<file path="config.mk">
export PLATFORM = asap7
export DESIGN_NAME = cart_mem_sched_flat
export DESIGN_NICKNAME = d
export VERILOG_FILES = /design/src/rtl/cart_mem_sched_if.sv /design/src/rtl/cart_mem_sched.sv /design/src/flat_wrapper.sv
export SDC_FILE = /design/constraint.sdc
export NUM_CORES = 1
export LEC_CHECK = 0
export BUFFER_PORTS_ARGS = -buffer_cell BUFx2_ASAP7_75t_R
export CAP_MARGIN = 15
export CORE_ASPECT_RATIO = 0.5
export CORE_MARGIN = 1
export CORE_UTILIZATION = 46
export CORNER = TC
export CTS_BUF_LIST = BUFx4_ASAP7_75t_R BUFx8_ASAP7_75t_R
export CTS_CLUSTER_DIAMETER = 50
export DETAILED_ROUTE_END_ITERATION = 10
export MAX_ROUTING_LAYER = M5
export PLACE_DENSITY = 0.67
export SLEW_MARGIN = 20
export SYNTH_ARGS = -nofsm -noshare
export SYNTH_HDL_FRONTEND = slang
export SYNTH_SLANG_ARGS = --single-unit
</file>
<file path="constraint.sdc">
# times in ps, capacitances in fF
create_clock -name clk -period 2190 [get_ports clk]
set_input_delay 109.5 -clock clk [delete_from_list [all_inputs] [get_ports clk]]
set_output_delay 109.5 -clock clk [all_outputs]
set_load 2 [all_outputs]
</file>
<file path="src/rtl/cart_mem_sched_if.sv">
// Signal bundle between the cartridge memory scheduler and its download, core and SDRAM neighbours.
// dl_wr is a one-cycle valid and dl_wait its inverted ready; core_rd is a level request answered by a core_valid pulse.
interface cart_mem_sched_if #(
    parameter int ADDR_W  = 25,
    parameter int CORE_AW = 20,
    parameter int MASK_W  = 19
);
    logic               dl_active;
    logic               dl_wr;
    logic [ADDR_W-1:0]  dl_addr;
    logic [7:0]         dl_data;
    logic               dl_wait;
    logic               core_rd;
    logic [CORE_AW-1:0] core_addr;
    logic [7:0]         core_dout;
    logic               core_valid;
    logic [ADDR_W-1:0]  mem_addr;
    logic               mem_rd;
    logic               mem_wr;
    logic [7:0]         mem_din;
    logic [7:0]         mem_dout;
    logic               mem_busy;
    logic [MASK_W-1:0]  rom_mask;
    logic [2:0]         fsm_state;

    modport slave (
        input  dl_active, dl_wr, dl_addr, dl_data, core_rd, core_addr, mem_dout, mem_busy,
        output dl_wait, core_dout, core_valid, mem_addr, mem_rd, mem_wr, mem_din, rom_mask, fsm_state
    );
    modport master (
        output dl_active, dl_wr, dl_addr, dl_data, core_rd, core_addr, mem_dout, mem_busy,
        input  dl_wait, core_dout, core_valid, mem_addr, mem_rd, mem_wr, mem_din, rom_mask, fsm_state
    );
endinterface

</file>
<file path="src/rtl/cart_mem_sched.sv">
// Shares SDRAM channel 0 between the HPS ROM download (byte writes) and console ROM fetches
// (byte reads), with a one-entry read cache and a ROM size mask derived from the download.
module cart_mem_sched #(
    parameter int ADDR_W    = 25,
    parameter int CORE_AW   = 20,
    parameter int MASK_W    = 19,
    parameter int GUARD_CYC = 2
) (
    input  logic            clk,
    input  logic            reset,
    cart_mem_sched_if.slave bus
);
    localparam logic [2:0] IDLE      = 3'd0;
    localparam logic [2:0] WR_ISSUE  = 3'd1;
    localparam logic [2:0] RD_ISSUE  = 3'd2;
    localparam logic [2:0] GUARD     = 3'd3;
    localparam logic [2:0] WAIT_DONE = 3'd4;
    localparam int GW = $clog2(GUARD_CYC + 1);

    logic [2:0]         state;
    logic [GW-1:0]      guard_cnt;
    logic               hold_full;
    logic [ADDR_W-1:0]  hold_addr;
    logic [7:0]         hold_data;
    logic               op_rd;
    logic [CORE_AW-1:0] rd_addr;
    logic               cache_valid;
    logic [CORE_AW-1:0] cache_addr;
    logic [7:0]         cache_data;
    logic               mem_rd_q, mem_wr_q;
    logic [ADDR_W-1:0]  mem_addr_q;
    logic [7:0]         mem_din_q;
    logic [7:0]         core_dout_q;
    logic               core_valid_q;
    logic [MASK_W-1:0]  rom_mask_q, max_addr;
    logic               seen_wr, mask_pending, dl_active_q;

    logic [CORE_AW-1:0] masked_addr;
    logic               accept_wr, cache_hit, dl_rise, dl_fall, rd_allowed;

    // Round up to the next 2^n-1 so the mask covers every downloaded byte.
    function automatic logic [MASK_W-1:0] smear(input logic [MASK_W-1:0] x);
        logic [MASK_W-1:0] r;
        r = x;
        for (int i = 1; i < MASK_W; i++) r = r | (x >> i);
        return r;
    endfunction

    assign masked_addr = bus.core_addr & CORE_AW'(rom_mask_q);
    assign accept_wr   = bus.dl_wr & ~hold_full;
    assign cache_hit   = cache_valid & (cache_addr == masked_addr);
    assign dl_rise     = bus.dl_active & ~dl_active_q;
    assign dl_fall     = ~bus.dl_active & dl_active_q;
    // Reads wait for a pending mask update so they never use a stale mask.
    assign rd_allowed  = bus.core_rd & ~bus.dl_active & ~bus.dl_wr & ~mask_pending & ~dl_fall;

    assign bus.dl_wait    = hold_full | ((state != IDLE) & bus.dl_active);
    assign bus.core_dout  = core_dout_q;
    assign bus.core_valid = core_valid_q;
    assign bus.mem_addr   = mem_addr_q;
    assign bus.mem_rd     = mem_rd_q;
    assign bus.mem_wr     = mem_wr_q;
    assign bus.mem_din    = mem_din_q;
    assign bus.rom_mask   = rom_mask_q;
    assign bus.fsm_state  = state;

    always_ff @(posedge clk or posedge reset) begin
        if (reset) begin
            state        <= IDLE;
            guard_cnt    <= '0;
            hold_full    <= 1'b0;
            hold_addr    <= '0;
            hold_data    <= '0;
            op_rd        <= 1'b0;
            rd_addr      <= '0;
            cache_valid  <= 1'b0;
            cache_addr   <= '0;
            cache_data   <= '0;
            mem_rd_q     <= 1'b0;
            mem_wr_q     <= 1'b0;
            mem_addr_q   <= '0;
            mem_din_q    <= '0;
            core_dout_q  <= '0;
            core_valid_q <= 1'b0;
            rom_mask_q   <= '1;
            max_addr     <= '0;
            seen_wr      <= 1'b0;
            mask_pending <= 1'b0;
            dl_active_q  <= 1'b0;
        end else begin
            mem_rd_q     <= 1'b0;
            mem_wr_q     <= 1'b0;
            core_valid_q <= 1'b0;
            dl_active_q  <= bus.dl_active;

            case (state)
                IDLE: begin
                    if (hold_full) begin
                        state      <= WR_ISSUE;
                        mem_wr_q   <= 1'b1;
                        mem_addr_q <= hold_addr;
                        mem_din_q  <= hold_data;
                        op_rd      <= 1'b0;
                    end else if (rd_allowed) begin
                        if (cache_hit) begin
                            if (!core_valid_q) begin
                                core_valid_q <= 1'b1;
                                core_dout_q  <= cache_data;
                            end
                        end else begin
                            state      <= RD_ISSUE;
                            mem_rd_q   <= 1'b1;
                            mem_addr_q <= ADDR_W'(masked_addr);
                            rd_addr    <= masked_addr;
                            op_rd      <= 1'b1;
                        end
                    end
                end
                WR_ISSUE: begin
                    hold_full <= 1'b0;
                    guard_cnt <= '0;
                    state     <= GUARD;
                end
                RD_ISSUE: begin
                    guard_cnt <= '0;
                    state     <= GUARD;
                end
                GUARD: begin
                    if (guard_cnt == GW'(GUARD_CYC - 1)) state <= WAIT_DONE;
                    else guard_cnt <= guard_cnt + GW'(1);
                end
                WAIT_DONE: begin
                    if (!bus.mem_busy) begin
                        state <= IDLE;
                        if (op_rd) begin
                            core_dout_q  <= bus.mem_dout;
                            cache_addr   <= rd_addr;
                            cache_data   <= bus.mem_dout;
                            cache_valid  <= 1'b1;
                            core_valid_q <= bus.core_rd & ~bus.dl_active & (masked_addr == rd_addr);
                        end
                    end
                end
                default: state <= IDLE;
            endcase

            if (mask_pending && state == IDLE && !hold_full) begin
                rom_mask_q   <= smear(max_addr);
                mask_pending <= 1'b0;
            end

            // Later assignments override the cache fill above.
            if (accept_wr) begin
                hold_full   <= 1'b1;
                hold_addr   <= bus.dl_addr;
                hold_data   <= bus.dl_data;
                cache_valid <= 1'b0;
            end

            if (dl_rise) begin
                max_addr     <= accept_wr ? bus.dl_addr[MASK_W-1:0] : '0;
                seen_wr      <= accept_wr;
                cache_valid  <= 1'b0;
                mask_pending <= 1'b0;
            end else if (accept_wr && bus.dl_active) begin
                if (bus.dl_addr[MASK_W-1:0] > max_addr) max_addr <= bus.dl_addr[MASK_W-1:0];
                seen_wr <= 1'b1;
            end else if (dl_fall && seen_wr) begin
                mask_pending <= 1'b1;
            end
        end
    end
endmodule

</file>
<file path="src/flat_wrapper.sv">
// flat-port wrapper written by rule: the top's interface ports become plain ports
module cart_mem_sched_flat 
#(
    parameter int ADDR_W    = 25,
    parameter int CORE_AW   = 20,
    parameter int MASK_W    = 19,
    parameter int GUARD_CYC = 2
)
  (clk, reset, bus_dl_active, bus_dl_wr, bus_dl_addr, bus_dl_data, bus_core_rd, bus_core_addr, bus_mem_dout, bus_mem_busy, bus_dl_wait, bus_core_dout, bus_core_valid, bus_mem_addr, bus_mem_rd, bus_mem_wr, bus_mem_din, bus_rom_mask, bus_fsm_state);
  cart_mem_sched_if #(.ADDR_W(ADDR_W), .CORE_AW(CORE_AW), .MASK_W(MASK_W)) bus_i ();
  input  logic clk;
  input  logic reset;
  input wire logic [$bits(bus_i.dl_active)-1:0] bus_dl_active;
  input wire logic [$bits(bus_i.dl_wr)-1:0] bus_dl_wr;
  input wire logic [$bits(bus_i.dl_addr)-1:0] bus_dl_addr;
  input wire logic [$bits(bus_i.dl_data)-1:0] bus_dl_data;
  input wire logic [$bits(bus_i.core_rd)-1:0] bus_core_rd;
  input wire logic [$bits(bus_i.core_addr)-1:0] bus_core_addr;
  input wire logic [$bits(bus_i.mem_dout)-1:0] bus_mem_dout;
  input wire logic [$bits(bus_i.mem_busy)-1:0] bus_mem_busy;
  output wire logic [$bits(bus_i.dl_wait)-1:0] bus_dl_wait;
  output wire logic [$bits(bus_i.core_dout)-1:0] bus_core_dout;
  output wire logic [$bits(bus_i.core_valid)-1:0] bus_core_valid;
  output wire logic [$bits(bus_i.mem_addr)-1:0] bus_mem_addr;
  output wire logic [$bits(bus_i.mem_rd)-1:0] bus_mem_rd;
  output wire logic [$bits(bus_i.mem_wr)-1:0] bus_mem_wr;
  output wire logic [$bits(bus_i.mem_din)-1:0] bus_mem_din;
  output wire logic [$bits(bus_i.rom_mask)-1:0] bus_rom_mask;
  output wire logic [$bits(bus_i.fsm_state)-1:0] bus_fsm_state;
  assign bus_i.dl_active = bus_dl_active;
  assign bus_i.dl_wr = bus_dl_wr;
  assign bus_i.dl_addr = bus_dl_addr;
  assign bus_i.dl_data = bus_dl_data;
  assign bus_i.core_rd = bus_core_rd;
  assign bus_i.core_addr = bus_core_addr;
  assign bus_i.mem_dout = bus_mem_dout;
  assign bus_i.mem_busy = bus_mem_busy;
  assign bus_dl_wait = bus_i.dl_wait;
  assign bus_core_dout = bus_i.core_dout;
  assign bus_core_valid = bus_i.core_valid;
  assign bus_mem_addr = bus_i.mem_addr;
  assign bus_mem_rd = bus_i.mem_rd;
  assign bus_mem_wr = bus_i.mem_wr;
  assign bus_mem_din = bus_i.mem_din;
  assign bus_rom_mask = bus_i.rom_mask;
  assign bus_fsm_state = bus_i.fsm_state;
  cart_mem_sched #(.ADDR_W(ADDR_W), .CORE_AW(CORE_AW), .MASK_W(MASK_W), .GUARD_CYC(GUARD_CYC)) u_core (.clk(clk), .reset(reset), .bus(bus_i));
endmodule
</file>
==> results.py, run 1 <==
metrics = {
    "global_routing": {
        "overflow": 0,
        "grt_use_m4": 0.0306,
        "grt_util_m3": 0.192,
        "grt_use_total": 0.136,
        "grt.busiest_layer": "M2",
        "first_global_vias": 8952,
        "grt_max_degree": 121,
        "grt_pass1_wl_um": 4900,
        "gr-usage-m2": 0.261,
    },
    "detailed_routing": {
        "vias": 9951,
        "m3_length_um": 1460,
        "drc_errors": 0,
        "wirelength_um": 3190,
        "via_per_inst": 7.65,
        "drt_iter0_markers": 224,
        "route.m4.wl_um": 315,
        "wl_per_cell_um": 2.45,
        "dr.pass1.iters": 4,
        "wl_m2_um": 1290,
        "ant_nets": 0,
    },
    "cts": {
        "cts_setup_buffers": 0,
        "numCtsBuffers": 17,
        "ctsResizeCount": 0,
        "clock_sinks": 172,
        "clk_pin_slew_ps": 19,
        "cts_tree": "done",
        "root_buffer": "BUFx8",
        "clk_latency_ps": 67,
        "h-tree-depth": 4,
        "ctsHoldBuffers": 0,
        "clockBufferDepth": 2,
    },
    "min_path": {
        "hold_class": "flop to flop",
    },
    "floorplan": {
        "dieArea_um2": 374,
        "initial_core_util": 0.473,
        "die_w_um": 26.4,
        "die_y_um": 14.2,
        "num_rows": 44,
        "ios": 134,
        "coreArea_um2": 289,
    },
    "synthesis": {
        "async_flop_share": 1.00,
        "netlist_area_um2": 137,
        "synthCells": 914,
        "avgSynthCellArea_um2": 0.150,
        "synth-main-ff-cell": "DFFASRHQNx1",
        "synth_cell_type_count": 46,
        "yosys_warnings": 1,
        "ys_ff_latch": 172,
        "synth-seq-area-share": 0.477,
    },
    "worst_setup_path": {
        "cp_max_fo": 37,
        "cp.required_ps": 2237,
        "critPathCaptureType": "flop",
        "cp.arrival_ps": 502,
        "crit_type": "flop to flop",
        "worstSetupStartpointType": "flop",
    },
    "timing": {
        "max_slew_margin": 0.330,
        "timing.fmax_ghz": 2.20,
        "finalClockSkew_ps": 5.74,
        "slew_violations": 0,
        "setup_ws_ps": 1735,
        "tightest_slew_ps": 214,
        "setup-violations-final": 0,
        "hold_violations": 0,
        "finalCritPeriodShare": 0.208,
        "rsz0062_at_grt": "false",
        "min_period_ps": 455,
        "timing.setup.tns_ps": 0,
        "worst_hold_slack_ps": 57.7,
    },
    "finish": {
        "design_area_um2": 158,
        "num-fill-cells": 1534,
        "diodes": 0,
        "area_delta_synth_final_pct": 15.8,
        "nNetsFinal": 1266,
        "layout-drive-gt1-share": 0.323,
    },
    "outcome": {
        "status": "finished clean",
    },
    "power": {
        "powerDensity_nw_per_um2": 2830,
        "p_leak_nw": 101,
        "peakVddDrop_mv": 0.795,
        "p_total_mw": 0.449,
    },
    "placed_design": {
        "place.port_buffers": 132,
        "dp_slack_ps": 1740,
        "hpwl_um": 2300,
        "gp_congestion": 0.645,
        "place_area_um2": 153,
    },
    "flow_run": {
        "cap_violations": 0,
    },
}
==> metal layers <==
metal,share of wire,up-vias
M7,0,-
M6,0,0
M5,0.038,0
M4,0.099,123
M3,0.46,697
M2,0.41,5571
M1,-,3560
==> per-stage QoR <==
stage / instances / util
floorplan: 1085 / -
global placement: 1266 / 0.529
detailed placement: 1266 / 0.529
CTS: 1298 / 0.544
global route: 1300 / 0.547
finish: 1300 / 0.547
==> final timing paths <==
check                                                       from  depth (start not counted)                             endpoint  slack (ps)
worst max-delay path                u_core.hold_full$_DFFE_PP0P_                          6   u_core.bus.mem_addr[0]$_DFFE_PP0P_        1735
worst min-delay path            u_core.hold_addr[24]$_DFFE_PP0P_                          1  u_core.bus.mem_addr[24]$_DFFE_PP0P_          58
worst max register to register      u_core.hold_full$_DFFE_PP0P_                          6   u_core.bus.mem_addr[0]$_DFFE_PP0P_        1735
worst min register to register  u_core.hold_addr[24]$_DFFE_PP0P_                          1  u_core.bus.mem_addr[24]$_DFFE_PP0P_          58
max in group asynchronous                                  reset                          5  u_core.bus.mem_addr[20]$_DFFE_PP0P_        1930
min in group asynchronous                                  reset                          2  u_core.bus.core_dout[0]$_DFFE_PP0P_          63
==> state kept, by name, indices dropped and copies added (netlist names), 2 cells and up <==
signal	cells
u_core.bus.core_dout	8
u_core.bus.fsm_state	3
u_core.bus.mem_addr	25
u_core.bus.mem_din	8
u_core.bus.rom_mask	19
u_core.cache_addr	19
u_core.cache_data	8
u_core.guard_cnt	2
u_core.hold_addr	25
u_core.hold_data	8
u_core.max_addr	19
u_core.rd_addr	19
==> critical path, cell delays in order (launching register included) <==
cell and delay (ps):
DFFASRHQNx1 56, BUFx3 53, INVx1 65, NAND2x1 79, INVx2 100, AOI22x1 33, OA211x2 32
==> where the power goes <==
group | total (mW) | switching [mW] | internal (mW) | leakage [nW]
clock | 0.0664 | 0.0364 | 0.0300 | 5.51
sequential | 0.180 | 0.0389 | 0.141 | 29.7
combinational | 0.202 | 0.0999 | 0.102 | 66.1
==> placed cells by master (no fill, tap or decap), types with 6 or more instances in the layout <==
cell and instances:
INVx1 117, AOI211x1 6, AO22x1 31, XOR2x2 14, TIEHIx1 172, AO21x1 26, AND5x1 8, AND4x1 12
NAND2x1 120, OR2x2 11, OR3x1 13, INVx4 6, DFFASRHQNx1 172, AND3x1 27, OR4x1 34, BUFx8 17
OA211x2 36, XNOR2x2 15, BUFx2 132, AOI22x1 23, OA21x2 97, OAI22x1 9, AOI21x1 25, NOR2x1 6
AND2x2 17, INVx2 18
==> synth_stat cells (all sizes together) (2+ instances only) <==
library cell | number | area, um2
AO22 | 31 | 4.07
AOI221 | 2 | 0.408
OR4 | 34 | 3.47
OR2 | 11 | 0.962
AND2 | 19 | 1.78
AND3 | 28 | 2.46
AOI211 | 6 | 1.05
OR5 | 5 | 0.583
INV | 134 | 6.18
OA21 | 97 | 9.90
AOI21 | 25 | 2.92
NOR3 | 3 | 0.481
AOI22 | 23 | 3.35
OA22 | 3 | 0.437
NAND2 | 120 | 10.5
AO221 | 4 | 0.598
XNOR2 | 15 | 2.41
OAI21 | 5 | 0.583
DFFASRHQN | 172 | 65.2
OA211 | 36 | 4.20
OR3 | 13 | 1.14
NOR2 | 6 | 0.525
AO21 | 26 | 2.27
AO211 | 3 | 0.700
AND5 | 8 | 0.933
AO32 | 2 | 0.233
XOR2 | 14 | 2.25
BUF | 43 | 3.95
OAI22 | 9 | 1.31
AND4 | 12 | 1.22
==> cell type report <==
class,count,area (um2),share of cell area
multi-input combinational,564,61.4,0.388
timing repair buffer,138,11.0,0.0693
tap,88,2.57,0.0162
sequential,172,65.2,0.412
clock buffer,18,3.08,0.0194
tie,172,7.52,0.0475
inverter,134,6.23,0.0393
clock inverter,14,1.39,0.00875
==> kinds of logic after synthesis <==
kind of cell / after synthesis / share of synthesized area
adder cells (fa/ha/maj): 1 / 0.000960
flip-flops: 172 / 0.477
buffers and inverters: 177 / 0.0741
AO/OA/AOI/OAI: 275 / 0.238
XOR/XNOR: 29 / 0.0340
other: 1 / 0.000320
AND/OR/NAND/NOR: 259 / 0.176
Power figures use the tool's default switching activity.
==> inputs of run 2 (changes only) <==
--- a/config.mk
+++ b/config.mk
@@ -5,6 +5,7 @@
 export SDC_FILE = /design/constraint.sdc
 export NUM_CORES = 1
 export LEC_CHECK = 0
+export ABC_AREA = 1
 export BUFFER_PORTS_ARGS = -buffer_cell BUFx2_ASAP7_75t_R
 export CAP_MARGIN = 15
 export CORE_ASPECT_RATIO = 0.5
@@ -15,7 +16,7 @@
 export CTS_CLUSTER_DIAMETER = 50
 export DETAILED_ROUTE_END_ITERATION = 10
 export MAX_ROUTING_LAYER = M5
-export PLACE_DENSITY = 0.67
+export PLACE_DENSITY = 0.69
 export SLEW_MARGIN = 20
 export SYNTH_ARGS = -nofsm -noshare
 export SYNTH_HDL_FRONTEND = slang
==> constraint.sdc (replaced) <==
# times in ps, capacitances in fF
create_clock -name clk -period 400 [get_ports clk]
set_input_delay 20 -clock clk [delete_from_list [all_inputs] [get_ports clk]]
set_output_delay 20 -clock clk [all_outputs]
set_load 2 [all_outputs]
==> run 2 against run 1 <==
Effect of this change:
- non-clock buffer count is 112 higher
- count of clock-buffer cells in the layout unchanged
- worst hold slack got worse by 56 ps
- power rose to 6.1 times the previous value
- routed wire length increased by 13%
- first-iteration DRC count grew 8.5%
- largest cell class is now multi-input combinational cells
- synthesized area grew 16%
- critical path depth grew 4
- sequential share of layout area is 6.6 points lower
- global-route usage decreased by 0.14 points
- critical path type unchanged
==> results.py, run 2 <==
metrics = {
    "finish": {
        "area_delta_synth_final_pct": 18.7,
        "diodes": 0,
        "nNetsFinal": 1600,
        "layout-drive-gt1-share": 0.290,
        "num-fill-cells": 1735,
        "final_cell_mix": "BUFx2, INVx1, DFFASRHQNx1, TIEHIx1, NOR2x1",
        "instances_no_fill": 1667,
        "final_common_cell": "BUFx2",
    },
    "cts": {
        "clk_pin_slew_ps": 23,
        "clk_latency_ps": 68,
        "root_buffer": "BUFx8",
        "numCtsBuffers": 17,
        "clock_sinks": 172,
        "clockBufferDepth": 2,
        "h-tree-depth": 4,
        "cts_tree": "done",
    },
    "synthesis": {
        "ys_ff_latch": 172,
        "synth_top_area_frac": 0.410,
        "async_flop_share": 1.00,
        "synth-main-ff-cell": "DFFASRHQNx1",
        "synth_adder_area_share": 0.00413,
        "yosys_warnings": 1,
        "avgSynthCellArea_um2": 0.139,
        "synth_comb_area_leader": "simple AND/OR/NAND/NOR gates",
        "yosys.cell_count.top_type": "INVx1",
        "synth-seq-area-share": 0.410,
        "synth-xor-area-share": 0.0315,
        "netlist_area_um2": 159,
        "ys_top_cells_by_area": "DFFASRHQNx1, OAI21x1, NOR2x1",
        "synth_cell_type_count": 47,
        "synth_top_cell_by_area": "DFFASRHQNx1",
        "synthCells": 1143,
        "synth_commonest_cells": "INVx1, DFFASRHQNx1, NOR2x1",
        "synth-simple-area-share": 0.250,
        "synth-compound-area-share": 0.201,
    },
    "worst_setup_path": {
        "crit_chain": "NAND2x1 > NOR2x2 > BUFx3 > INVx1 > NOR2x1 > INVx1 > AOI21x1 > NOR2x2 > INVx5 > OAI21x1",
        "critPathCaptureType": "flop",
        "worstSetupStartpointType": "flop",
        "slowest_stage": "DFFASRHQNx1",
        "cp.required_ps": 446,
        "cp.arrival_ps": 406,
        "critPathMaxStageDelay_ps": 74,
        "crit_type": "flop to flop",
        "cp_max_fo": 20,
    },
    "floorplan": {
        "initial_core_util": 0.467,
        "die_w_um": 28.3,
        "coreArea_um2": 340,
        "die_y_um": 15.1,
        "ios": 134,
        "num_rows": 48,
        "dieArea_um2": 428,
    },
    "timing": {
        "min_period_ps": 360,
        "tightest_slew_ps": 144,
        "max_slew_margin": 0.549,
        "setup-violations-final": 0,
        "finalClockSkew_ps": 5.86,
        "setup_ws_ps": 39.7,
        "timing.setup.tns_ps": 0,
        "rsz0062_at_grt": "false",
        "slew_violations": 0,
        "timing.fmax_ghz": 2.78,
        "finalCritPeriodShare": 0.901,
        "hold_violations": 0,
    },
    "global_routing": {
        "overflow": 0,
        "grt_pass1_wl_um": 5580,
        "first_global_vias": 10600,
        "grt_use_total": 0.135,
        "grt_max_degree": 75,
    },
    "detailed_routing": {
        "drc_errors": 0,
        "drt_iter0_markers": 243,
        "wirelength_um": 3600,
        "via_per_inst": 6.88,
        "vias": 11500,
        "dr.pass1.iters": 4,
        "wl_per_cell_um": 2.16,
        "ant_nets": 0,
    },
    "flow_run": {
        "cap_violations": 0,
    },
    "placed_design": {
        "placed_cells": 1546,
        "dp_slack_ps": 41.4,
        "place.port_buffers": 132,
        "hpwl_um": 2750,
        "gp_congestion": 0.666,
    },
    "power": {
        "p_leak_nw": 126,
        "peakVddDrop_mv": 4.26,
        "powerDensity_nw_per_um2": 14400,
        "p_total_mw": 2.71,
    },
    "outcome": {
        "status": "finished clean",
    },
    "min_path": {
        "hold_class": "input pin to flop",
    },
}
[run 2: cell count changes in the layout (fill, tap and decap cells not counted), moves of 11 or more]
cell,previous run,this run
OR4x1,34,4
AO21x1,26,118
OA211x2,36,1
AO22x1,31,3
OR2x2,11,0
BUFx3,2,22
INVx1,117,176
OAI21x1,5,115
BUFx2,132,220
NOR2x1,6,127
NAND2x1,120,71
NAND2x2,0,31
OA21x2,97,22
NAND3x1,0,42
[run 2: final cells by class]
cell class | instances | area [um2] | share of cell area
multi-input cells | 712 | 77.4 | 0.411
flip-flops and latches | 172 | 65.2 | 0.346
repair buffers | 250 | 19.5 | 0.103
inverters | 208 | 10.1 | 0.0534
tie cells | 172 | 7.52 | 0.0399
well taps | 121 | 3.53 | 0.0187
clock buffers | 18 | 3.15 | 0.0167
clock inverters | 14 | 2.19 | 0.0116
[run 2: timing repair]
item | in CTS | in global routing
setup buffers | 0 | 0
gates resized for setup | 0 | 0
hold endpoints to repair | 120 | 27
hold buffers | 84 | 4
[run 2: logic make-up after synthesis]
family / after synthesis
AO/OA/AOI/OAI: 302
XOR/XNOR: 31
adder cells (fa/ha/maj): 5
buffers and inverters: 258
flip-flops: 172
other: 1
AND/OR/NAND/NOR: 374
[run 2: worst max-delay path: cells and delay by family, from the launching register on]
kind,cells,cell delay (ps)
AND/OR/NAND/NOR,4,102
buffers and inverters,4,114
flip-flops,1,74
AO/OA/AOI/OAI,2,38
[run 2: per-stage QoR]
step	util	instance area, um2	hold WS, ps
3_3_place_gp	0.518	176	33.0
2_1_floorplan	-	166	9.62
6_report	0.554	189	2.15
3_5_place_dp	0.519	176	32.7
4_1_cts	0.552	188	0.127
5_1_grt	0.554	189	0.131
[run 2: power breakdown]
part	internal, mW	switching [mW]
clock network	0.172	0.213
registers	0.773	0.197
logic	0.574	0.786
total	1.52	1.20
[run 2: final timing paths]
path / startpoint / endpoint / slack (ps) / depth (start not counted)
worst max register to register: u_core.bus.fsm_state[0]$_DFFE_PP0P_ / u_core.bus.mem_addr[5]$_DFFE_PP0P_ / 40 / 10
min in group asynchronous: reset / u_core.rd_addr[16]$_DFFE_PP0P_ / 13 / 5
worst min-delay path: bus_core_addr[1] / u_core.rd_addr[1]$_DFFE_PP0P_ / 2 / 4
max in group asynchronous: reset / u_core.bus.rom_mask[9]$_DFFE_PP1P_ / 257 / 6
worst max-delay path: u_core.bus.fsm_state[0]$_DFFE_PP0P_ / u_core.bus.mem_addr[5]$_DFFE_PP0P_ / 40 / 10
worst min register to register: u_core.bus.mem_addr[4]$_DFFE_PP0P_ / u_core.bus.mem_addr[4]$_DFFE_PP0P_ / 55 / 1
[run 2: per-layer routing]
| layer | vias to the layer above | routed length [um] | track usage |
|---|---|---|---|
| M1 | 4229 | - | - |
| M2 | 6373 | 1330 | 0.239 |
| M3 | 720 | 1810 | 0.215 |
| M4 | 145 | 313 | 0.0243 |
| M5 | 0 | 142 | 0.0261 |
| M6 | 0 | 0 | - |
| M7 | - | 0 | - |
==> inputs of run 3 (changes only) <==
--- a/config.mk
+++ b/config.mk
@@ -8,16 +8,19 @@
 export ABC_AREA = 1
 export BUFFER_PORTS_ARGS = -buffer_cell BUFx2_ASAP7_75t_R
 export CAP_MARGIN = 15
+export CELL_PAD_IN_SITES_DETAIL_PLACEMENT = 0
+export CELL_PAD_IN_SITES_GLOBAL_PLACEMENT = 1
 export CORE_ASPECT_RATIO = 0.5
 export CORE_MARGIN = 1
-export CORE_UTILIZATION = 46
+export CORE_UTILIZATION = 44
 export CORNER = TC
 export CTS_BUF_LIST = BUFx4_ASAP7_75t_R BUFx8_ASAP7_75t_R
 export CTS_CLUSTER_DIAMETER = 50
 export DETAILED_ROUTE_END_ITERATION = 10
 export MAX_ROUTING_LAYER = M5
-export PLACE_DENSITY = 0.69
-export SLEW_MARGIN = 20
+export PLACE_DENSITY_LB_ADDON = 0.1
+export SETUP_SLACK_MARGIN = 10.0
+export SLEW_MARGIN = 10
 export SYNTH_ARGS = -nofsm -noshare
 export SYNTH_HDL_FRONTEND = slang
 export SYNTH_SLANG_ARGS = --single-unit
==> run 3 against run 2 <==
Effect of this change:
- clock skew shrank 0.082 ps
- sequential share of layout area grew 0.10 points
- first-iteration DRC count shrank 11%
- worst setup slack lost 10 ps
- routed wire length grew 2.9%
- sequential power is essentially flat
- non-clock buffer count shrank 1
- clock power grew 2%
- cell count is essentially flat
- critical endpoint is now u_core.rd_addr[2]$_DFFE_PP0P_
==> results.py, run 3 (synthesized netlist as in run 2, its figures left out) <==
metrics = {
    "timing": {
        "rsz0062_at_grt": "false",
        "max_slew_margin": 0.120,
        "hold_violations": 0,
        "setup-violations-final": 0,
        "tightest_slew_ps": 282,
        "timing.setup.tns_ps": 0,
        "worst_hold_slack_ps": 2.58,
        "slew_violations": 0,
        "finalCritPeriodShare": 0.926,
        "min_period_ps": 370,
        "finalClockSkew_ps": 5.78,
        "timing.fmax_ghz": 2.70,
    },
    "worst_setup_path": {
        "cp-startpoint": "u_core.bus.rom_mask[10]$_DFFE_PP1P_",
        "r2r_end": "u_core.rd_addr[2]$_DFFE_PP0P_",
        "crit_chain": "NOR2x1 > OAI21x1 > NOR2x1 > NAND2x2 > NOR3x2 > NAND2x2 > NAND2x2 > BUFx3 > AOI22x1",
        "worst-path-buf-inv": 1,
        "worst_r2r_path_depth": 9,
        "crit_type": "flop to flop",
        "r2r_slack_ps": 30,
        "critPathCaptureType": "flop",
        "worstSetupStartpointType": "flop",
        "path_common_cell": "NAND2x2",
        "cp.required_ps": 446,
        "critPathMaxStageDelay_ps": 96,
        "cp_max_fo": 16,
        "cp.arrival_ps": 417,
        "reg2reg_from": "u_core.bus.rom_mask[10]$_DFFE_PP1P_",
        "crit_family": "simple AND/OR/NAND/NOR gates",
        "slowest_stage": "DFFASRHQNx1",
    },
    "global_routing": {
        "gr-usage-m2": 0.256,
        "grt_use_m4": 0.0249,
        "grt.busiest_layer": "M2",
        "grt_use_total": 0.132,
        "first_global_vias": 10300,
        "grt_max_degree": 76,
        "grt_util_m3": 0.193,
        "grt_pass1_wl_um": 5680,
        "overflow": 0,
    },
    "finish": {
        "final_common_cell": "BUFx2",
        "layout-drive-gt1-share": 0.290,
        "area_delta_synth_final_pct": 18.3,
        "nNetsFinal": 1599,
        "final_core_util": 0.530,
        "diodes": 0,
        "num-fill-cells": 2051,
        "design_area_um2": 188,
        "final_cell_mix": "BUFx2, INVx1, DFFASRHQNx1, TIEHIx1, NOR2x1",
    },
    "detailed_routing": {
        "wirelength_um": 3710,
        "m3_length_um": 1750,
        "vias": 11400,
        "wl_per_cell_um": 2.22,
        "wl_m2_um": 1570,
        "drc_errors": 0,
        "via_per_inst": 6.82,
        "ant_nets": 0,
        "route.m4.wl_um": 271,
        "drt_iter0_markers": 217,
        "dr.pass1.iters": 4,
    },
    "outcome": {
        "status": "finished clean",
    },
    "cts": {
        "clockBufferDepth": 2,
        "ctsResizeCount": 0,
        "clk_pin_slew_ps": 21,
        "root_buffer": "BUFx8",
        "h-tree-depth": 4,
        "cts_tree": "done",
        "clock_sinks": 172,
        "numCtsBuffers": 17,
        "clk_latency_ps": 68,
    },
    "floorplan": {
        "coreArea_um2": 355,
        "die_y_um": 15.4,
        "ios": 134,
        "initial_core_util": 0.448,
        "die_w_um": 28.9,
        "dieArea_um2": 446,
        "num_rows": 49,
    },
    "power": {
        "peakVddDrop_mv": 5.42,
        "powerDensity_nw_per_um2": 14400,
        "p_leak_nw": 126,
        "p_total_mw": 2.72,
    },
    "placed_design": {
        "hpwl_um": 2810,
        "gp_congestion": 0.640,
        "place_area_um2": 176,
        "place.port_buffers": 132,
    },
    "min_path": {
        "hold_depth": 5,
        "holdPathEnd": "u_core.max_addr[10]$_DFFE_PP0P_",
        "hold_class": "input pin to flop",
        "hp-start": "bus_dl_addr[10]",
    },
    "flow_run": {
        "cap_violations": 0,
    },
}
==> run 3: cell count changes in the layout (fill, tap and decap cells not counted) <==
cell and change:
INVx3 -1, INVx6 +2, INVx4 +2, BUFx6f -1
BUFx24 -1, BUFx4 +1, CKINVDCx6p67 -1, INVx1 -1
BUFx3 +1, INVx2 -1, INVx5 -1
==> run 3: what timing repair did <==
item	CTS	global route
endpoints found under the setup margin	0	19
setup buffers	0	3
hold buffers	87	1
endpoints found under the hold margin	130	3
==> run 3: through the flow <==
step | std cells | setup slack (ps)
final | 1668 | 29.5
after global routing | 1668 | 12.8
after CTS | 1664 | 10.8
after global placement | 1545 | 10.4
after detailed placement | 1545 | 8.45
after floorplan | 1314 | 36.4
==> run 3: metal layers <==
layer,part of all wire,vias to the layer above
M7,0,-
M6,0,0
M5,0.031,0
M4,0.073,121
M3,0.47,581
M2,0.42,6445
M1,-,4226
==> run 3: tightest hold or removal path: cells and delay by family <==
family / cells / cell delay [ps]
and+or+nand+nor: 1 / 6
AOI/OAI and AO/OA: 2 / 24
buffers and inverters: 2 / 36
==> run 3: cell type report <==
cell class,instances,area (um2),share of cell area
clock buffers,19,3.25,0.0173
clock inverters,13,1.95,0.0104
inverters,208,10.1,0.0537
multi-input cells,712,77.4,0.412
flip-flops and latches,172,65.2,0.347
well taps,123,3.59,0.0191
tie cells,172,7.52,0.0400
repair buffers,249,19.0,0.101
==> run 3: worst max path at each step <==
stage | endpoint | cells after the start | slack, ps
4_1_cts | u_core.max_addr[7]$_DFFE_PP0P_ | 8 | 11
6_report | u_core.rd_addr[2]$_DFFE_PP0P_ | 9 | 30
2_1_floorplan | u_core.bus.rom_mask[0]$_DFFE_PP1P_ | 1 | 36
3_3_place_gp | u_core.max_addr[5]$_DFFE_PP0P_ | 9 | 10
5_1_grt | u_core.rd_addr[2]$_DFFE_PP0P_ | 9 | 13
3_5_place_dp | u_core.max_addr[7]$_DFFE_PP0P_ | 9 | 8
==> run 3: where the power goes <==
group | switching, mW | total [mW] | internal [mW] | leakage [nW]
clock network | 0.216 | 0.392 | 0.177 | 6.05
registers | 0.198 | 0.971 | 0.773 | 29.1
logic | 0.784 | 1.35 | 0.569 | 90.5
